--- src/rtl/axi4lite2wb_bridge.sv ---
// AXI4-Lite slave to pipelined Wishbone master bridge. One transaction in flight,
// round-robin read/write arbitration, and a Wishbone timeout that returns SLVERR.
module axi4lite2wb_bridge #(
   parameter int unsigned ADDR_WIDTH     = 32,
   parameter int unsigned DATA_WIDTH     = 32,
   parameter int unsigned TIMEOUT_CYCLES = 255
) (
   input  logic                    CLK,
   input  logic                    RSTN,
   input  logic                    AWVALID,
   output logic                    AWREADY,
   input  logic [ADDR_WIDTH-1:0]   AWADDR,
   input  logic [2:0]              AWPROT,
   input  logic                    WVALID,
   output logic                    WREADY,
   input  logic [DATA_WIDTH-1:0]   WDATA,
   input  logic [DATA_WIDTH/8-1:0] WSTRB,
   output logic                    BVALID,
   input  logic                    BREADY,
   output logic [1:0]              BRESP,
   input  logic                    ARVALID,
   output logic                    ARREADY,
   input  logic [ADDR_WIDTH-1:0]   ARADDR,
   input  logic [2:0]              ARPROT,
   output logic                    RVALID,
   input  logic                    RREADY,
   output logic [DATA_WIDTH-1:0]   RDATA,
   output logic [1:0]              RRESP,
   output logic                    CYC,
   output logic                    STB,
   output logic                    WE,
   output logic [ADDR_WIDTH-1:0]   ADDR,
   output logic [DATA_WIDTH-1:0]   WB_WDATA,
   output logic [DATA_WIDTH/8-1:0] SEL,
   input  logic                    STALL,
   input  logic                    ACK,
   input  logic                    ERR,
   input  logic [DATA_WIDTH-1:0]   WB_RDATA
);

   localparam int unsigned SEL_WIDTH = DATA_WIDTH / 8;
   localparam int unsigned CNT_WIDTH = (TIMEOUT_CYCLES > 1) ? $clog2(TIMEOUT_CYCLES) : 1;
   localparam logic [CNT_WIDTH-1:0] CNT_LAST =
      CNT_WIDTH'((TIMEOUT_CYCLES > 0) ? TIMEOUT_CYCLES - 1 : 0);

   typedef enum logic [2:0] {StIdle, StWbReq, StWbWait, StBResp, StRResp} state_e;

   state_e                 state_q, state_d;
   logic                   aw_hold_q, aw_hold_d, w_hold_q, w_hold_d;
   logic [ADDR_WIDTH-1:0]  aw_addr_q, aw_addr_d;
   logic [DATA_WIDTH-1:0]  w_data_q, w_data_d;
   logic [SEL_WIDTH-1:0]   w_strb_q, w_strb_d;
   logic                   rd_prio_q, rd_prio_d;
   logic [CNT_WIDTH-1:0]   cnt_q, cnt_d;
   logic                   cyc_q, cyc_d, stb_q, stb_d, we_q, we_d;
   logic [ADDR_WIDTH-1:0]  addr_q, addr_d;
   logic [DATA_WIDTH-1:0]  wb_wdata_q, wb_wdata_d;
   logic [SEL_WIDTH-1:0]   sel_q, sel_d;
   logic                   bvalid_q, bvalid_d, rvalid_q, rvalid_d;
   logic [1:0]             bresp_q, bresp_d, rresp_q, rresp_d;
   logic [DATA_WIDTH-1:0]  rdata_q, rdata_d;

   logic rd_sel, aw_hs, w_hs, wb_done, wb_ok;
   logic [1:0] wb_resp;

   logic unused_prot;
   assign unused_prot = ^{AWPROT, ARPROT};

   always_comb begin
      state_d    = state_q;
      aw_hold_d  = aw_hold_q;
      w_hold_d   = w_hold_q;
      aw_addr_d  = aw_addr_q;
      w_data_d   = w_data_q;
      w_strb_d   = w_strb_q;
      rd_prio_d  = rd_prio_q;
      cnt_d      = cnt_q;
      cyc_d      = cyc_q;
      stb_d      = stb_q;
      we_d       = we_q;
      addr_d     = addr_q;
      wb_wdata_d = wb_wdata_q;
      sel_d      = sel_q;
      bvalid_d   = bvalid_q;
      rvalid_d   = rvalid_q;
      bresp_d    = bresp_q;
      rresp_d    = rresp_q;
      rdata_d    = rdata_q;
      rd_sel     = 1'b0;
      aw_hs      = 1'b0;
      w_hs       = 1'b0;
      wb_done    = 1'b0;
      wb_ok      = 1'b0;
      wb_resp    = 2'b00;
      AWREADY    = 1'b0;
      WREADY     = 1'b0;
      ARREADY    = 1'b0;

      unique case (state_q)
         StIdle: begin
            // A read only wins over a simultaneous write request when it holds priority.
            rd_sel  = ARVALID & ~aw_hold_q & ~w_hold_q & (rd_prio_q | (~AWVALID & ~WVALID));
            ARREADY = rd_sel;
            AWREADY = ~aw_hold_q & ~rd_sel;
            WREADY  = ~w_hold_q & ~rd_sel;
            aw_hs   = AWVALID & AWREADY;
            w_hs    = WVALID & WREADY;
            if (rd_sel) begin
               state_d = StWbReq;
               cyc_d   = 1'b1;
               stb_d   = 1'b1;
               we_d    = 1'b0;
               addr_d  = ARADDR;
               sel_d   = '1;
            end else begin
               if (aw_hs) begin
                  aw_hold_d = 1'b1;
                  aw_addr_d = AWADDR;
               end
               if (w_hs) begin
                  w_hold_d = 1'b1;
                  w_data_d = WDATA;
                  w_strb_d = WSTRB;
               end
               if ((aw_hold_q | aw_hs) & (w_hold_q | w_hs)) begin
                  state_d    = StWbReq;
                  cyc_d      = 1'b1;
                  stb_d      = 1'b1;
                  we_d       = 1'b1;
                  addr_d     = aw_hold_q ? aw_addr_q : AWADDR;
                  wb_wdata_d = w_hold_q ? w_data_q : WDATA;
                  sel_d      = w_hold_q ? w_strb_q : WSTRB;
               end
            end
         end
         StWbReq: begin
            if (!STALL) begin
               stb_d = 1'b0;
               cnt_d = '0;
               if (ACK | ERR) wb_done = 1'b1;
               else           state_d = StWbWait;
            end
         end
         StWbWait: begin
            if (ACK | ERR) begin
               wb_done = 1'b1;
            end else if (TIMEOUT_CYCLES != 0 && cnt_q == CNT_LAST) begin
               wb_done = 1'b1;
            end else begin
               cnt_d = cnt_q + 1'b1;
            end
         end
         StBResp: begin
            if (BREADY) begin
               bvalid_d  = 1'b0;
               aw_hold_d = 1'b0;
               w_hold_d  = 1'b0;
               rd_prio_d = 1'b1;
               state_d   = StIdle;
            end
         end
         StRResp: begin
            if (RREADY) begin
               rvalid_d  = 1'b0;
               rd_prio_d = 1'b0;
               state_d   = StIdle;
            end
         end
         default: state_d = StIdle;
      endcase

      // ERR dominates ACK; a timeout arrives here with neither asserted.
      if (wb_done) begin
         wb_ok   = ACK & ~ERR;
         wb_resp = wb_ok ? 2'b00 : 2'b10;
         cyc_d   = 1'b0;
         if (we_q) begin
            bvalid_d = 1'b1;
            bresp_d  = wb_resp;
            state_d  = StBResp;
         end else begin
            rvalid_d = 1'b1;
            rresp_d  = wb_resp;
            rdata_d  = wb_ok ? WB_RDATA : '0;
            state_d  = StRResp;
         end
      end
   end

   always_ff @(posedge CLK or negedge RSTN) begin
      if (!RSTN) begin
         state_q    <= StIdle;
         aw_hold_q  <= 1'b0;
         w_hold_q   <= 1'b0;
         aw_addr_q  <= '0;
         w_data_q   <= '0;
         w_strb_q   <= '0;
         rd_prio_q  <= 1'b0;
         cnt_q      <= '0;
         cyc_q      <= 1'b0;
         stb_q      <= 1'b0;
         we_q       <= 1'b0;
         addr_q     <= '0;
         wb_wdata_q <= '0;
         sel_q      <= '0;
         bvalid_q   <= 1'b0;
         rvalid_q   <= 1'b0;
         bresp_q    <= 2'b00;
         rresp_q    <= 2'b00;
         rdata_q    <= '0;
      end else begin
         state_q    <= state_d;
         aw_hold_q  <= aw_hold_d;
         w_hold_q   <= w_hold_d;
         aw_addr_q  <= aw_addr_d;
         w_data_q   <= w_data_d;
         w_strb_q   <= w_strb_d;
         rd_prio_q  <= rd_prio_d;
         cnt_q      <= cnt_d;
         cyc_q      <= cyc_d;
         stb_q      <= stb_d;
         we_q       <= we_d;
         addr_q     <= addr_d;
         wb_wdata_q <= wb_wdata_d;
         sel_q      <= sel_d;
         bvalid_q   <= bvalid_d;
         rvalid_q   <= rvalid_d;
         bresp_q    <= bresp_d;
         rresp_q    <= rresp_d;
         rdata_q    <= rdata_d;
      end
   end

   assign CYC      = cyc_q;
   assign STB      = stb_q;
   assign WE       = we_q;
   assign ADDR     = addr_q;
   assign WB_WDATA = wb_wdata_q;
   assign SEL      = sel_q;
   assign BVALID   = bvalid_q;
   assign BRESP    = bresp_q;
   assign RVALID   = rvalid_q;
   assign RRESP    = rresp_q;
   assign RDATA    = rdata_q;

endmodule

--- config.mk ---
export PLATFORM = asap7
export DESIGN_NAME = axi4lite2wb_bridge
export DESIGN_NICKNAME = d
export VERILOG_FILES = /design/src/rtl/axi4lite2wb_bridge.sv
export SDC_FILE = /design/constraint.sdc
export NUM_CORES = 1
export LEC_CHECK = 0
export BUFFER_PORTS_ARGS = -buffer_cell BUFx2_ASAP7_75t_R
export CORE_MARGIN = 1.2
export CORE_UTILIZATION = 50
export CORNER = BC
export CTS_CLUSTER_DIAMETER = 50
export DETAILED_ROUTE_END_ITERATION = 10
export PLACE_DENSITY_LB_ADDON = 0.25
export SLEW_MARGIN = 10
export SYNTH_ARGS = -nofsm -noshare
export SYNTH_HDL_FRONTEND = slang
export SYNTH_SLANG_ARGS = --single-unit
--- constraint.sdc ---
# times in ps, capacitances in fF
create_clock -name CLK -period 240 [get_ports CLK]
set_input_delay 36 -clock CLK [delete_from_list [all_inputs] [get_ports CLK]]
set_output_delay 36 -clock CLK [all_outputs]
set_load 2 [all_outputs]
* Word-level counts from Yosys, hierarchy flattened
Index checks and enable logic that the tools add are counted.
** Word-level totals
- Bits in registers :: 191
- Latch bits :: 0
- Bits in writable memories :: 0
- Bits in read-only memories :: 0
- Bits of input ports :: 148
- Output and inout port bits :: 112
- Logic and storage cells :: 137
- Memories kept :: 0
** Operators by class
- Add/subtract/negate cells :: 1
- Multipliers :: 0
- Divide/modulo/power cells :: 0
- Magnitude comparators :: 0
- Equality and inequality tests :: 20
- Shifts and indexed selects :: 0
- Muxes and demuxes :: 55
- Bitwise operators :: 21
- Reduce and logical (&&, ||, !) cells :: 21
** Operators by type and width (number)
- two-way mux 32 bit :: 5
- two-way mux 1 bit :: 28
- two-way mux 3 bit :: 8
- two-way mux 8 bit :: 3
- inequality test 2 bit, second input constant :: 9
- one-hot mux 8 bit (2 select lines) :: 1
- inequality test 3 bit, second input constant :: 5
- one-hot mux 3 bit (5 select lines) :: 1
- AND reduction 3 bit :: 5
- two-way mux 4 bit :: 3
- AND reduction 4 bit :: 3
- nonzero test 2 bit :: 6
- AND 1 bit :: 10
- one-hot mux 1 bit (2 select lines) :: 5
- adder 8 x 1 -> 8 bit, second input constant :: 1
- equality test 8 bit, second input constant :: 1
- AND reduction 2 bit :: 4
- NOT 1 bit :: 7
- equality test 3 x 2 -> 1 bit, second input constant :: 2
- AND reduction 6 bit :: 1
- inequality test 4 bit, second input constant :: 1
- OR 1 bit :: 4
- equality test 3 x 1 -> 1 bit, second input constant :: 1
- equality test 3 bit, second input constant :: 1
- other kinds (3) :: 3

* Longest topological paths before layout
Gate-level depths: netlist of the first run.
- Word-level depth :: 13
- Gate-level depth with buffers :: 9
- Gate-level depth less buffers :: 5

* Least setup slack after synthesis of the first run
OpenSTA, ideal clock, no wires.
- Path type :: reg2reg
- Start :: register cnt_q[5]
- End :: register state_q[1]
- Library setup time :: 14.8 ps
- Data arrival time :: 190.0 ps
- Data required time :: 225.2 ps
- Slack :: 35.3 ps
- Cell stages (with the launch flop) :: 6
- Buffers on the path :: 0
- Path through :: DFFASRHQNx1 > OR4x1 > OR5x1 > NAND2x1 > AND5x1 > AO21x1
** Between the ends
- Longest elaborated chain between the ends :: 6
- Elaborated cells between the ends (all ways) :: 12
- Those cells by class :: 7 x eq/ne; 4 x mux; 1 x reduce/logical
** Ends and longest elaborated chain
- from (decl) :: RTL line 54 : logic [CNT_WIDTH-1:0] cnt_q, cnt_d;
- from (signal assigned) :: RTL line 219 : cnt_q <= cnt_d;
- equality test 8 bit * :: RTL line 147 : end else if (TIMEOUT_CYCLES != 0 && cnt_q == CNT_LAST) begin
- two-way mux 1 bit * :: RTL line 147
- two-way mux 1 bit * :: RTL line 145 : if (ACK | ERR) begin
- one-hot mux 1 bit (2 select lines) * :: RTL line 99 : unique case (state_q)
- inequality test 4 bit (no line), or another cell as far along
- AND reduction 6 bit (no line)
- to (signal assigned) :: RTL line 192 : state_q <= StIdle;
- to (signal assigned) :: RTL line 212 : state_q <= state_d;
- to (decl) :: RTL line 48 : state_e state_q, state_d;
Every way passes the cells marked *; elsewhere a longest branch is shown, timed or not.
A chain may end at the register's enable or synchronous reset.

* Final worst setup path of the first run
- Start :: register aw_hold_q
- End :: output port ARREADY
** Between the ends
- Longest elaborated chain between the ends :: 5
** Ends and longest elaborated chain
- from (decl) :: RTL line 49 : logic aw_hold_q, aw_hold_d, w_hold_q, w_hold_d;
- from (signal assigned) :: RTL line 213 : aw_hold_q <= aw_hold_d;
- NOT 1 bit :: RTL line 102 : rd_sel = ARVALID & ~aw_hold_q & ~w_hold_q & (rd_prio_q | (~AWVALID & ~WVALID));
- AND 1 bit (3 in series) :: RTL line 102
- two-way mux 1 bit
- to (decl) :: RTL line 22 : output logic ARREADY,
No other way between the ends.

==> results.ini, run 1 <==
[outcome]
status=complete, no violations

[clock_tree]
root_buffer=BUFx4
clock_latency_ps=64
htreeDepth=4
path_clk_slew_ps=17
cts.sinks=189
cts_buffers=17
cts_buffer_depth=2
cts_tree=done

[cells_and_area]
multi_input_area_um2=54.1
drive_gt1_frac=0.392
stdcell_area_um2=186
nNetsFinal=1681
seqCellArea_um2=71.6
syn2layout_area_growth_pct=36.0
antenna_cells=0
instances_no_fill=1666
fillerInstances=1375

[place]
place_congestion=0.547
dpl_cell_area_um2=165
dpl.hpwl_mm=2.28
portBuffers=251
dp_cells=1444

[grt]
grt-ovfl-total=0
grt_pass1_vias=10300
grt_max_degree=74
grt_pass1_wl_mm=5.25
grtUsageTotal=0.111

[min_path]
hold_class=in -> reg

[routing]
post-route-drc-count=0
finalWirelength_mm=3.33
vias_per_cell=6.78
final_antenna_net_count=0
wl_per_cell_um=2.00
num_vias=11300
drt_iter0_markers=361
first_pass_iters=4

[power]
p_seq_frac=0.363
combinationalPowerShare=0.484
powerDensity_mw_per_mm2=35000
p_clk_frac=0.153
p_int_uw=4040
ir_drop_v=0.0143
p_sw_frac=0.378
power.switching_uw=2450
leakagePower_uw=0.0890
design_power_total_uw=6490

[worst_setup_path]
crit_path_end_kind=output port
crit_path_max_fanout=15
cp_data_required_time_ps=204
critPathArrivalTime_ps=199
critical_path_class=reg -> out
startpoint_type=flop

[die]
initial_core_util=0.511
die_y_um=18.9
core_area_um2=267
die_x_um=18.9
ioPinCount=260
rows=60
dieArea_um2=358

[timing]
grt_setup_unrepaired=true
skew_ps=5.36
worst_pin_slew_ps=141
fin_crit_ps=235
fmax_mhz=4260
finalSetupViolations=0
slew-limit-headroom=0.560
period_share=0.977
finalHoldViolations=0
maxSlewViolCount=0

[logic_synthesis]
synth_area_um2=136
synthCells=919
ys.flop_type=DFFASRHQNx1
synth_seq_cells=189
async_flop_share=1.00
yosysSeqAreaShare=0.525
avgSynthCellArea_um2=0.148
synth.distinct_cells=36
yosys_warnings=1

[job]
maxCapViolations=0

critical path: stages (launching register included):
cell and delay, ps:
DFFASRHQNx1 48, AND3x4 27, BUFx4f 20, AND3x4 23, BUFx2 16
power groups by stage:
stage / Clock (uW) / Sequential (uW) / Combinational [uW]
after floorplan: 0 / 2340 / 2350
after global placement: 0 / 2380 / 2980
after detailed placement: 0 / 2390 / 3010
after CTS: 999 / 2360 / 3140
after global routing: 1030 / 2390 / 3280
final: 991 / 2360 / 3140
cells in the mapped netlist, types with 4 or more instances:
cell type | instances | share of area
DFFASRHQNx1 | 189 | 0.53
AO21x1 | 145 | 0.093
INVx1 | 124 | 0.040
NOR2x1 | 106 | 0.068
OA211x2 | 65 | 0.056
BUFx2 | 54 | 0.029
AND3x1 | 47 | 0.030
NAND2x1 | 41 | 0.026
AOI21x1 | 33 | 0.028
AO221x1 | 32 | 0.034
BUFx3 | 11 | 0.0071
AND2x2 | 9 | 0.0058
OAI21x1 | 8 | 0.0068
OR4x1 | 7 | 0.0052
OA21x2 | 5 | 0.0037
OR3x1 | 5 | 0.0032
AND4x1 | 4 | 0.0030
AND5x1 | 4 | 0.0034
BUFx6f | 4 | 0.0043
OA22x2 | 4 | 0.0043
flip-flops by register name, summed over array words and instances, names as in the netlist, 3 cells and up:
register	flops
ADDR	32
RDATA	32
WB_WDATA	32
aw_addr_q	32
w_data_q	32
cnt_q	8
SEL	4
w_strb_q	4
state_q	3
cells by family after synthesis:
kind of cell / share of synthesized area
buf+inv: 0.0800
simple gates: 0.151
flops: 0.525
xor+xnor: 0.00470
other cells: 0.000642
compound gates: 0.238
final timing paths:
kind / endpoint / startpoint / depth (start not counted) / slack [ps]
min in group asynchronous: state_q[2] / RSTN / 3 / 6
hold / removal: ADDR[28] / ARADDR[28] / 3 / 2
max in group asynchronous: ADDR[22] / RSTN / 4 / 147
setup reg to reg: w_data_q[22] / rd_prio_q / 8 / 9
hold reg to reg: WB_WDATA[2] / WB_WDATA[2] / 1 / 39
setup / recovery: ARREADY / aw_hold_q / 4 / 5
placed cells by master (no fill, tap or decap), types with 5 or more instances in the layout:
cell type and instances:
OR3x1 5, NOR2x1 106, DFFASRHQNx1 189, AND2x2 9
OR4x1 7, OA211x2 65, BUFx3 27, BUFx2 430
TIEHIx1 189, AO21x1 145, AND3x1 45, BUFx6f 14
OA21x2 5, INVx1 124, NAND2x1 41, AOI21x1 33
OAI21x1 8, BUFx10 17, AO221x1 32
cell type report:
class	count	share of cell area
tie cells	191	0.0450
flip-flops and latches	189	0.386
multi-input cells	535	0.292
repair buffers	475	0.196
clock inverters	13	0.0128
inverters	124	0.0292
well taps	120	0.0189
clock buffers	19	0.0207
metrics by stage:
| stage | utilization | hold slack (ps) | setup slack [ps] | TNS, ps |
|---|---|---|---|---|
| after global routing | 0.695 | 0.262 | -0.947 | -0.947 |
| after CTS | 0.693 | 0.858 | 0.0324 | 0 |
| final | 0.695 | 1.85 | 5.46 | 0 |
| after floorplan | - | 19.1 | 35.3 | 0 |
| after global placement | 0.618 | 38.7 | 21.6 | 0 |
| after detailed placement | 0.618 | 39.3 | 20.6 | 0 |
repair_timing:
| item | CTS | global route |
|---|---|---|
| endpoints found under the setup margin | 3 | 3 |
| gates cloned | 1 | 0 |
| gates resized for setup | 9 | 4 |
| pin swaps | 1 | 2 |
| hold buffers | 172 | 10 |
| endpoints found under the hold margin | 178 | 10 |
| setup buffers | 8 | 0 |
layer usage:
layer / GRT usage / vias up / routed length (um)
M7: 0 / - / 0
M5: 0.0387 / 0 / 179
M2: 0.257 / 6106 / 1170
M1: - / 4146 / -
M3: 0.221 / 867 / 1610
M4: 0.0298 / 173 / 377
M6: 0 / 0 / 0
(Power assumes the default switching activity.)
==> inputs of run 2 (changes only) <==
- CORE_ASPECT_RATIO: unset -> 0.8
- clock period: 240 -> 270 ps (I/O delays scaled with it)
==> run 2 against run 1 <==
Net effect:
- first-iteration DRC count rose by 6.6%
- clock power is 12% lower
- highest routed layer unchanged
- global-route usage fell by 0.25 points
- largest power group unchanged
==> results.ini, run 2 (synthesis results as in run 1) <==
[cells_and_area]
fillerInstances=1430  ; was 1375
multi_input_area_um2=53.8  ; was 54.1 um2
syn2layout_area_growth_pct=31.7  ; was 36.0%
nNetsFinal=1627  ; was 1681
antenna_cells=0  ; unchanged
final_cell_mix=BUFx2, DFFASRHQNx1, TIEHIx1  ; unchanged
drive_gt1_frac=0.369  ; was 0.392
seqCellArea_um2=71.6  ; unchanged
layout_commonest_cell=BUFx2  ; unchanged

[power]
p_seq_frac=0.368  ; was 0.363
ir_drop_v=0.00850  ; was 0.0143 V
powerDensity_mw_per_mm2=31800  ; was 35000 mW/mm2
power.switching_uw=2130  ; was 2450 uW
design_power_total_uw=5700  ; was 6490 uW
p_sw_frac=0.373  ; was 0.378
leakagePower_uw=0.0849  ; was 0.0890 uW
p_clk_frac=0.153  ; about the same
combinationalPowerShare=0.479  ; was 0.484
p_int_uw=3580  ; was 4040 uW

[clock_tree]
path_clk_slew_ps=15  ; was 17 ps
root_buffer=BUFx4  ; unchanged
cts.sinks=189  ; unchanged
clock_latency_ps=64  ; about the same
cts_buffer_depth=2  ; unchanged
htreeDepth=4  ; unchanged
cts_buffers=17  ; unchanged
cts_tree=done  ; unchanged

[routing]
final_antenna_net_count=0  ; unchanged
wl_per_cell_um=2.02  ; was 2.00 um
vias_per_cell=6.93  ; was 6.78
finalWirelength_mm=3.23  ; was 3.33 mm
first_pass_iters=4  ; unchanged
num_vias=11100  ; was 11.3k
drt_iter0_markers=385  ; was 361
post-route-drc-count=0  ; unchanged

[timing]
slew-limit-headroom=0.415  ; was 0.560
grt_setup_unrepaired=false  ; was true
fmax_mhz=3930
maxSlewViolCount=0  ; unchanged
finalHoldViolations=0  ; unchanged
skew_ps=3.91  ; was 5.36 ps
period_share=0.943
finalSetupViolations=0  ; unchanged
fin_crit_ps=255
setup_tns_ps=0  ; unchanged
worst_pin_slew_ps=187  ; was 141 ps

[die]
die_x_um=20.9  ; was 18.9 um
rows=54  ; was 60
dieArea_um2=358  ; about the same
die_y_um=17.2  ; was 18.9 um
ioPinCount=260  ; unchanged
core_area_um2=268  ; was 267 um2
initial_core_util=0.508  ; was 0.511

[worst_setup_path]
crit_path_max_fanout=33  ; was 15
startpoint_type=flop  ; unchanged
cp_data_required_time_ps=230  ; was 204 ps
critPathArrivalTime_ps=214  ; was 199 ps
crit_path_end_kind=output port  ; unchanged
critical_path_class=reg -> out  ; unchanged

[grt]
grt_pass1_vias=10200  ; was 10.3k
grt_pass1_wl_mm=5.12  ; was 5.25 mm
grtUsageTotal=0.108  ; was 0.111
grt-ovfl-total=0  ; unchanged
grt_max_degree=74  ; unchanged

[place]
portBuffers=251  ; unchanged
place_congestion=0.581  ; was 0.547
dpl.hpwl_mm=2.25  ; was 2.28 mm

[min_path]
hold_class=in -> async  ; was in -> reg

[outcome]
status=complete, no violations  ; unchanged

[job]
maxCapViolations=0  ; unchanged

-- run 2: cell count changes in the layout (fill, tap and decap cells not counted), moves of 3 or more --
cell,previous run,this run
BUFx6f,14,10
AND3x4,3,0
BUFx2,430,391
BUFx3,27,19
-- run 2: final timing paths --
kind | start | slack [ps] | to | cells after the start
setup / recovery | rd_prio_q | 15 | ARREADY | 4
hold / removal | RSTN | 2 | aw_addr_q[9] | 2
setup reg to reg | w_hold_q | 29 | w_data_q[14] | 6
hold reg to reg | WB_WDATA[25] | 39 | WB_WDATA[25] | 1
max in group asynchronous | RSTN | 160 | cnt_q[6] | 3
min in group CLK | AWADDR[30] | 4 | aw_addr_q[30] | 3
-- run 2: power groups by stage --
| stage | Clock [uW] | Combinational (uW) | Sequential [uW] |
|---|---|---|---|
| 2_1_floorplan | 0 | 2090 | 2080 |
| 3_3_place_gp | 0 | 2630 | 2120 |
| 3_5_place_dp | 0 | 2650 | 2130 |
| 4_1_cts | 883 | 2720 | 2100 |
| 5_1_grt | 908 | 2860 | 2130 |
| 6_report | 872 | 2730 | 2100 |
-- run 2: repair_timing --
item | 4_1_cts | 5_1_grt
setup endpoints to repair | 1 | 1
resized for setup | 1 | 1
setup buffers | 2 | 0
hold buffers | 119 | 20
endpoints found under the hold margin | 120 | 20
-- run 2: final cells by class --
cell class / count / area share
well taps: 108 / 0.0175
flip-flops and latches: 189 / 0.399
multi-input cells: 535 / 0.299
clock buffers: 23 / 0.0241
tie cells: 191 / 0.0465
inverters: 124 / 0.0302
repair buffers: 421 / 0.177
clock inverters: 9 / 0.00601
-- run 2: metal layers --
| metal | track usage | vias to the layer above | routed length, um |
|---|---|---|---|
| M7 | 0 | - | 0 |
| M4 | 0.0404 | 160 | 425 |
| M5 | 0.0371 | 0 | 156 |
| M2 | 0.258 | 6009 | 1160 |
| M6 | 0 | 0 | 0 |
| M3 | 0.201 | 879 | 1490 |
| M1 | - | 4038 | - |
-- run 2: per-stage QoR --
stage	utilization	hold WS, ps	cells	instance area (um2)	setup WS (ps)
after floorplan	-	23.6	1108	145	65.3
after global placement	0.610	38.8	1427	164	46.7
after detailed placement	0.610	39.2	1427	164	46.2
after CTS	0.663	0.0147	1580	178	4.27
after global routing	0.669	0.0785	1600	180	5.31
final	0.669	2.34	1600	180	15.4
-- run 2: worst max-delay path: stages (launching register included) --
cell,delay [ps]
DFFASRHQNx1,53
OAI21x1,17
BUFx4f,32
AND3x1,29
BUFx2,19
==> inputs of run 3 (changes only) <==
- CORE_ASPECT_RATIO: 0.8 -> unset
==> run 3 against run 2 <==
Net effect:
- largest cell class unchanged
- highest routed layer unchanged
- fmax is 1.8% lower
- die area decreased by 0.13%
- sequential share of layout area is 0.31 points lower
- utilization is 0.94 points higher
- first-iteration DRC count fell by 8.8%
- largest power group unchanged
- count of clock-buffer cells in the layout fell by 6
- clock skew increased by 1.5 ps
- flip-flop and latch count stayed put
- cell count up 0.69%
- non-clock buffer count is 3 lower
==> results.ini, run 3 (synthesis results as in run 1) <==
[routing]
finalWirelength_mm=3.33  ; was 3.23 mm
drt_iter0_markers=351  ; was 385
wl_per_cell_um=2.06  ; was 2.02 um
num_vias=11000  ; was 11.1k
vias_per_cell=6.82  ; was 6.93
final_antenna_net_count=0  ; unchanged
post-route-drc-count=0  ; unchanged
first_pass_iters=4  ; unchanged

[cells_and_area]
drive_gt1_frac=0.368  ; was 0.369
syn2layout_area_growth_pct=32.7  ; was 31.7%
seqCellArea_um2=71.6  ; unchanged
postLayoutCoreUtil=0.678  ; was 0.669
antenna_cells=0  ; unchanged
nNetsFinal=1626  ; was 1627
multi_input_area_um2=54.0  ; was 53.8 um2
layout_commonest_cell=BUFx2  ; unchanged
fillerInstances=1330  ; was 1430
final_cell_mix=BUFx2, DFFASRHQNx1, TIEHIx1  ; unchanged

[worst_setup_path]
cpPeakStageDelay_ps=53  ; about the same
critPathArrivalTime_ps=317  ; was 214 ps
worst-path-buf-inv=2  ; unchanged
slowest_stage=OA21x2  ; was DFFASRHQNx1
critical_path_class=reg -> reg  ; was reg -> out
crit_family=compound AO/OA/AOI/OAI gates  ; was flip-flops
crit_chain=BUFx3 -> BUFx6f -> AOI22x1 -> OA21x2 -> OA211x2 -> AO21x1  ; was OAI21x1 -> BUFx4f -> AND3x1 -> BUFx2
crit_path_end_kind=flop  ; was output port
cp_data_required_time_ps=328  ; was 230 ps
startpoint_type=flop  ; unchanged
crit_path_max_fanout=76  ; was 33

[timing]
holdWs_ps=3.16  ; was 2.34 ps
fmax_mhz=3850  ; was 3930 MHz
worst_pin_slew_ps=238  ; was 187 ps
skew_ps=5.45  ; was 3.91 ps
finalHoldViolations=0  ; unchanged
period_share=0.961  ; was 0.943
fin_crit_ps=259  ; was 255 ps
setup_tns_ps=0  ; unchanged
finalSetupViolations=0  ; unchanged
maxSlewViolCount=0  ; unchanged
final.setup.worst_slack_ps=10.6  ; was 15.4 ps
slew-limit-headroom=0.256  ; was 0.415

[place]
portBuffers=251  ; unchanged
dpl.hpwl_mm=2.27  ; was 2.25 mm
pre_cts_ws_ps=26.4  ; was 46.2 ps
place_congestion=0.553  ; was 0.581

[outcome]
status=complete, no violations  ; unchanged

[clock_tree]
cts.sinks=189  ; unchanged
htreeDepth=4  ; unchanged
root_buffer=BUFx4  ; unchanged
cts_tree=done  ; unchanged
path_clk_slew_ps=15  ; about the same
clock_latency_ps=64  ; about the same
cts_buffer_depth=2  ; unchanged
cts_buffers=17  ; unchanged

[grt]
grt-ovfl-total=0  ; unchanged
grt.busiest_layer=M2  ; unchanged
grt_util_m3=0.218  ; was 0.201
grt_pass1_vias=10100  ; was 10.2k
use_m2=0.246  ; was 0.258
grt_pass1_wl_mm=5.16  ; was 5.12 mm
grtUsageTotal=0.109  ; was 0.108
grt_use_m4=0.0340  ; was 0.0404
grt_max_degree=77  ; was 74

[power]
ir_drop_v=0.0116  ; was 0.00850 V
powerDensity_mw_per_mm2=31600  ; was 31800 mW/mm2
leakagePower_uw=0.0850  ; was 0.0849 uW
design_power_total_uw=5720  ; was 5700 uW

[die]
initial_core_util=0.511  ; was 0.508
dieArea_um2=358  ; about the same
die_y_um=18.9  ; was 17.2 um
ioPinCount=260  ; unchanged
die_x_um=18.9  ; was 20.9 um
core_area_um2=267  ; was 268 um2
rows=60  ; was 54

[min_path]
hold_class=in -> reg  ; was in -> async

[job]
maxCapViolations=0  ; unchanged

[run 3: changes by cell type in the layout (fill, tap and decap cells not counted), sizes merged]
cell,change
BUF,-9
CKINVDC,+6
AND3,+1
NAND2,+1
[run 3: area by class of cell]
type / instances / share of cell area
Tap cell: 120 / 0.0193
Tie cell: 191 / 0.0462
Clock inverter: 15 / 0.0169
Multi-Input combinational cell: 537 / 0.299
Clock buffer: 17 / 0.0186
Sequential cell: 189 / 0.396
Inverter: 124 / 0.0300
Timing Repair Buffer: 418 / 0.174
[run 3: worst register-to-register path: stages (launching register included)]
cell,delay [ps]
DFFASRHQNx1,49
BUFx3,17
BUFx6f,17
AOI22x1,45
OA21x2,53
OA211x2,54
AO21x1,17
[run 3: power breakdown]
part / total, uW / internal, uW / switching, uW / leakage (uW)
logic: 2750 / 1350 / 1410 / 0.0587
registers: 2100 / 1780 / 321 / 0.0217
clock network: 862 / 399 / 462 / 0.00463
total: 5720 / 3530 / 2190 / 0.0850
[run 3: worst paths after layout]
path	start	to	slack [ps]	cells past startpoint
setup / recovery	w_hold_q	ADDR[19]	11	6
hold / removal	WDATA[21]	w_data_q[21]	3	3
setup reg to reg	w_hold_q	ADDR[19]	11	6
hold reg to reg	WB_WDATA[1]	WB_WDATA[1]	39	1
max in group asynchronous	RSTN	SEL[1]	155	4
min in group asynchronous	RSTN	RDATA[30]	11	3
[run 3: per-stage QoR]
step                      cells  instance area (um2)
final                      1611                  181
after global routing       1611                  181
after CTS                  1586                  179
after detailed placement   1438                  164
after global placement     1438                  164
after floorplan            1108                  145
[run 3: layer usage]
metal	part of all wire	wire length, um	up-vias
M3	0.49	1620	843
M2	0.35	1160	5942
M4	0.11	360	169
M6	0	0	0
M1	-	-	4039
M7	0	0	-
M5	0.055	183	0
[run 3: repair_timing]
| action | CTS | global route |
|---|---|---|
| hold endpoints to repair | 123 | 21 |
| hold buffers | 114 | 17 |
| cloned | 1 | 1 |
| gates resized for setup | 2 | 4 |
| setup endpoints to repair | 2 | 3 |
| setup buffers | 1 | 7 |
| pin swaps | 1 | 2 |
